<file path="config.mk">
export PLATFORM = asap7
export DESIGN_NAME = writeback_stage
export DESIGN_NICKNAME = d
export VERILOG_FILES = /design/src/rtl/writeback_stage.sv
export SDC_FILE = /design/constraint.sdc
export NUM_CORES = 1
export LEC_CHECK = 0
export BUFFER_PORTS_ARGS = -buffer_cell BUFx4_ASAP7_75t_R
export CORE_ASPECT_RATIO = 0.6
export CORE_MARGIN = 1.2
export CORE_UTILIZATION = 60
export CORNER = BC
export DETAILED_ROUTE_END_ITERATION = 16
export GPL_ROUTABILITY_DRIVEN = 0
export HOLD_SLACK_MARGIN = 15.0
export MAX_ROUTING_LAYER = M5
export PLACE_DENSITY = 0.86
export SYNTH_ARGS = -nofsm -noshare
export SYNTH_HDL_FRONTEND = slang
export SYNTH_SLANG_ARGS = --single-unit
</file>
<file path="constraint.sdc">
# times in ps, capacitances in fF
create_clock -name clock -period 801 [get_ports clock]
set_input_delay 80.1 -clock clock [delete_from_list [all_inputs] [get_ports clock]]
set_output_delay 80.1 -clock clock [all_outputs]
set_load 2 [all_outputs]
</file>
<file path="src/rtl/writeback_stage.sv">
// MEM/WB pipeline register, load extraction, writeback select and the
// retired-instruction counter for the five-stage core.
module writeback_stage #(
    parameter logic [31:0] RESET_PC = 32'h0100_0000
) (
    input  logic        clock,
    input  logic        reset,
    input  logic        stall,
    input  logic        flush,
    input  logic        in_valid,
    input  logic [31:0] in_pc,
    input  logic [31:0] in_alu_result,
    input  logic [31:0] in_load_data,
    input  logic [2:0]  in_funct3,
    input  logic [1:0]  in_wb_sel,
    input  logic [4:0]  in_rd,
    input  logic        in_reg_write,
    output logic [4:0]  addr_rd,
    output logic [31:0] data_rd,
    output logic        write_enable,
    output logic        wb_valid,
    output logic [31:0] wb_pc,
    output logic [63:0] instret
);

    localparam logic [1:0] SEL_ALU  = 2'b00;
    localparam logic [1:0] SEL_LOAD = 2'b01;
    localparam logic [1:0] SEL_PC4  = 2'b10;

    logic        valid_q;
    logic [31:0] pc_q;
    logic [31:0] alu_q;
    logic [31:0] load_q;
    logic [2:0]  funct3_q;
    logic [1:0]  wb_sel_q;
    logic [4:0]  rd_q;
    logic        reg_write_q;
    logic [63:0] instret_q;

    logic [7:0]  ld_byte;
    logic [15:0] ld_half;
    logic [31:0] ld_value;
    logic [31:0] wb_value;

    // Stage register: flush drops the instruction, stall holds, otherwise load.
    always_ff @(posedge clock or posedge reset) begin
        if (reset) begin
            valid_q     <= 1'b0;
            pc_q        <= RESET_PC;
            alu_q       <= 32'd0;
            load_q      <= 32'd0;
            funct3_q    <= 3'd0;
            wb_sel_q    <= 2'd0;
            rd_q        <= 5'd0;
            reg_write_q <= 1'b0;
        end else if (flush) begin
            // Payload fields are don't-care once valid is cleared; leave them.
            valid_q <= 1'b0;
        end else if (!stall) begin
            valid_q     <= in_valid;
            pc_q        <= in_pc;
            alu_q       <= in_alu_result;
            load_q      <= in_load_data;
            funct3_q    <= in_funct3;
            wb_sel_q    <= in_wb_sel;
            rd_q        <= in_rd;
            reg_write_q <= in_reg_write;
        end
    end

    // Count an instruction when it leaves the stage, including via flush.
    always_ff @(posedge clock or posedge reset) begin
        if (reset) begin
            instret_q <= 64'd0;
        end else if (valid_q && !stall) begin
            instret_q <= instret_q + 64'd1;
        end
    end

    // Byte/halfword lane selection from the registered load address.
    always_comb begin
        ld_byte = load_q[7:0];
        unique case (alu_q[1:0])
            2'd0: ld_byte = load_q[7:0];
            2'd1: ld_byte = load_q[15:8];
            2'd2: ld_byte = load_q[23:16];
            2'd3: ld_byte = load_q[31:24];
            default: ld_byte = load_q[7:0];
        endcase
        ld_half = alu_q[1] ? load_q[31:16] : load_q[15:0];
        case (funct3_q)
            3'b000:  ld_value = {{24{ld_byte[7]}}, ld_byte};
            3'b100:  ld_value = {24'd0, ld_byte};
            3'b001:  ld_value = {{16{ld_half[15]}}, ld_half};
            3'b101:  ld_value = {16'd0, ld_half};
            default: ld_value = load_q;
        endcase
    end

    // Writeback value select; reserved encoding writes zero.
    always_comb begin
        case (wb_sel_q)
            SEL_ALU:  wb_value = alu_q;
            SEL_LOAD: wb_value = ld_value;
            SEL_PC4:  wb_value = pc_q + 32'd4;
            default:  wb_value = 32'd0;
        endcase
    end

    // Register file port and status outputs, all from registered state.
    always_comb begin
        addr_rd      = valid_q ? rd_q : 5'd0;
        data_rd      = valid_q ? wb_value : 32'd0;
        write_enable = valid_q & reg_write_q & (rd_q != 5'd0);
        wb_valid     = valid_q;
        wb_pc        = pc_q;
        instret      = instret_q;
    end

endmodule

</file>
# Yosys cells after proc, flatten, opt, wreduce, memory -nomap -nowiden
# Index checks and enable logic that the tools add are counted.
# word_totals
ff_bits	172
inputBits	112
output_inout_bits	135
word_cells	39
# op_classes
addsub	2
eq_ne	9
muxes	8
bitwise_logic	4
n_reduce_logical	7
# ops
operator	n
$pmux W32 S4	1
$pmux W32 S3	1
$add A64 B1 Y64 const B	1
$add A32 B3 Y32 const B	1
$mux W32	1
$pmux W8 S4	1
$mux W16	1
$eq A2 B2 Y1 const B	3
$eq A3 B3 Y1 const B	2
$mux W5	1
$reduce_bool A5 Y1	1
$eq A2 B1 Y1 const B	2
$logic_not A2 Y1	2
$eq A3 B1 Y1 const B	1
$logic_not A3 Y1	1
$and A1 B1 Y1	2
$mux W1	2
$ne A2 B1 Y1 const B	1
$not A1 Y1	2
$reduce_and A2 Y1	1
$logic_and A1 B1 Y1	1
$logic_not A1 Y1	1

# Longest topological paths before layout
# depth
word_depth	5
ltp_mapped	9
mapped_depth_nobuf	6

# Least setup slack after synthesis
# OpenSTA, ideal clock, no wires.
# synth_timing
kind	register to output
from	register pc_q[5] (netlist: wb_pc[5])
to	output data_rd[25]
arrival_time_ps	225.6
setup_slack_ps	495.3
path_stages_with_launch	8
path_buffers	1
cell_sequence	DFFASRHQNx1 OR5x1 OR3x1 BUFx2 OR4x1 XNOR2x2 OA222x2 NOR2x1
# synth_between
elab_chain_cells	3
# synth_rtl
element	line_no	text
start, declared	31	logic [31:0] pc_q;
start signal, assigned	61	pc_q <= in_pc;
$add A32 B3 Y32	105	SEL_PC4: wb_value = pc_q + 32'd4;
$pmux W32 S3	102	case (wb_sel_q)
$mux W32	113	data_rd = valid_q ? wb_value : 32'd0;
end, declared	19	output logic [31:0] data_rd,
# Every way passes these cells.

# Final worst setup path
# layout_timing
from	register valid_q (netlist: wb_valid)
to	output data_rd[19]
# layout_between
elab_chain_cells	1
# layout_rtl
element	line_no	text
start, declared	30	logic valid_q;
start signal, assigned	60	valid_q <= in_valid;
$mux W32	113	
# Every way passes these cells.

==> metrics.md <==
| Metric | Value |
|---|---|
| Status | finished, violations left |
| Failing checks | slew limit |
| F_max | 2130 MHz |
| Drt pass-1 iters | 4 |
| Main synth FF type | DFFASRHQNx1 |
| Nature of the critical path startpoint | flop |
| Setup bufs post-CTS | 0 |
| Filler instances | 1160 |
| Worst Max-Slew Pin Slew | 327 ps |
| Worst VDD drop | 2580 µV |
| Post-Synthesis Cells | 988 |
| Crit-path max FO | 25 |
| Overall die width | 22.2 µm |
| Yosys cell types | 34 |
| Core Area | 229 µm² |
| Post-DP HPWL | between 2000 and 3000 µm |
| Chip height | about 14 µm |
| PD cells | 5210 nW/µm² |
| Total power | 0.000925 W |
| Commonest non-fill, non-tap cell in the layout | BUFx4 |
| GR Overflow Total | 0 |
| I/O Buffers | approximately 250 |
| Syn avg cell area | 0.143 µm² |
| Syn Std Cell Area | 141 µm² |
| WP data required | a little over 700 ps |
| Area after DPL | 172 µm² |
| Area grow syn2layout | 25.8% |
| Rel. slew slack | -0.0232 |
| Total Neg Setup Slack | 0 ps |
| Reg-to-Reg Start | wb_valid |
| Most frequent cells in the layout | 247 x BUFx4, 172 x DFFASRHQNx1, 172 x TIEHIx1 |
| Switching Fraction | 0.336 |
| Ports | 247 |
| Cell-internal power | 0.000614 W |
| Clock share of power | 0.294 |
| Full die area | about 320 µm² |
| Via density | 7.47 |
| Period utilization | 0.587 |
| NetSw | 0.000311 W |
| Hold Slack | 25.8 ps |
| TritonCTS clock tree | built |
| Largest net degree at the start of global routing | 120 |
| Combinational Power Share | 0.295 |
| TritonCTS Buffers | 17 |
| Reg2reg end | instret[51] |
| Wirelength per Cell | 2.45 µm |
| Resized cells post-CTS | 0 |
| R2R setup slack | 392 ps |
| Pleak | 95.0 nW |
| N_diodes | 0 |
| Hold Crit Start | flush |
| Flops & latches, synth | 172 |
| YS warnings | 1 |
| Ys async rst share | 1.00 |
| Total wire length | 3600 µm |
| Worst setup path startpoint | wb_valid |
| H-Tree Depth | 4 |
| Final Slew Violations | 15 |
| Vias in the first global route | 9783 |
| Residual DRC | 0 |
| Row count | between 40 and 50 |
| Share of cells above drive strength 1 | 0.386 |
| Total GRT Usage | 0.177 |
| Deepest clock path buffer count | 2 |
| Area occupied by multi-input gates | 65.3 µm² |
| Max cap viols | 0 |
| Worst skew pair latency | 65 ps |
| Global-route wire length before repair | 5420 µm |
| Final Hold Violating Endpoints | 0 |
| Unrepaired setup endpoints after global routing | no |
| Fin crit period | 470 ps |
| R2r worst-path depth | 6 |
| Cts hold-fix bufs | 0 |
| Crit. End Element | output port |
| Hold-critical path endpoint | wb_valid |
| Antenna-violating nets left | 0 |
| Via count | 11000 |
| Hold path cells | 2 |
| Crit Path Category | flop to output port |
| Final Skew | approximately 4.5 ps |
| Share of power burned in registers | 0.411 |
| Initial drt markers | 436 |
| Worst Hold Class | input pin to flop |
| Seq/Total Area, Yosys | 0.462 |
| Sink Count | 172 |
| Cell area after layout | 177 µm² |
| Starting Density | 0.617 |
| Nets@finish | 1482 |
| Crit path DAT | approximately 390 ps |
| CTS clk-pin slew, worst paths | about 13 ps |
| Setup-failing EPs final | 0 |
| Register area | approximately 65 µm² |
| Clock root buffer | BUFx4 |
==> critical path: stages (launching register included) <==
cell	delay, ps
DFFASRHQNx1	120
INVx1	98
AND3x1	46
AO32x1	25
BUFx4	20
==> cell usage after synthesis (18+ instances only) <==
cell         count  area (µm²)
AND2x2          30        2.62
AO21x1          23        2.01
AO221x1         21        3.06
BUFx2           52        3.79
DFFASRHQNx1    172        65.2
INVx1          143        6.25
NAND2x1        135        11.8
NOR2x1          27        2.36
OA21x2         123        12.6
OAI21x1         18        2.10
OR2x2           22        1.92
OR3x1           45        3.94
OR4x1           29        2.96
XNOR2x2         53        8.50
==> kinds of logic (layout without fill, tap and decap cells) <==
logic type,after synthesis,in the layout,synth area share
AO/OA/AOI/OAI,247,247,0.197
flip-flops,172,172,0.462
other,1,172,0.000310
buffers and inverters,199,422,0.0749
AND/OR/NAND/NOR,310,310,0.198
XOR/XNOR,59,59,0.0676
==> layer usage <==
| layer | vias up | GRT usage | part of all wire | wire, µm |
|---|---|---|---|---|
| M2 | 5836 | 0.339 | 0.35 | 1260 |
| M7 | - | - | 0 | 0 |
| M3 | 1064 | 0.225 | 0.42 | 1520 |
| M4 | 197 | 0.0678 | 0.17 | 627 |
| M1 | 3871 | - | - | - |
| M6 | 0 | - | 0 | 0 |
| M5 | 0 | 0.0511 | 0.054 | 196 |
==> final cells by class <==
cell class | instances | share of cell area
clock inverter | 13 | 0.00961
sequential | 172 | 0.367
inverter | 143 | 0.0354
tie | 172 | 0.0424
multi-input combinational | 616 | 0.368
clock buffer | 18 | 0.0200
timing repair buffer | 248 | 0.143
tap | 86 | 0.0141
==> flip-flops by register name, summed over array words and instances, names as in the netlist <==
register and count:
wb_sel_q 2, wb_pc 32, wb_valid 1, load_q 32
funct3_q 3, rd_q 5, reg_write_q 1, alu_q 32
instret 64
==> metrics by stage <==
step,setup WS (ps),utilization,std cells
after floorplan,275,-,1159
after global placement,404,0.753,1437
after detailed placement,402,0.753,1437
after CTS,338,0.776,1468
after global routing,320,0.776,1468
final,331,0.776,1468
==> power by group through the flow <==
| stage | combinational [W] | clock [W] | sequential (W) |
|---|---|---|---|
| finish | 0.000273 | 0.000272 | 0.000380 |
| global route | 0.000282 | 0.000283 | 0.000381 |
| CTS | 0.000270 | 0.000273 | 0.000378 |
| detailed placement | 0.000269 | 0 | 0.000383 |
| global placement | 0.000267 | 0 | 0.000383 |
| floorplan | 0.000202 | 0 | 0.000368 |
==> worst max path at each step <==
| stage | endpoint | slack [ps] | cells past startpoint |
|---|---|---|---|
| after global routing | data_rd[4] | 320 | 7 |
| after detailed placement | instret[51] | 402 | 6 |
| after floorplan | wb_pc[24] | 275 | 1 |
| final | data_rd[19] | 331 | 4 |
| after CTS | data_rd[4] | 338 | 7 |
| after global placement | instret[51] | 404 | 6 |
No activity file was read; power rests on OpenSTA's default activity.
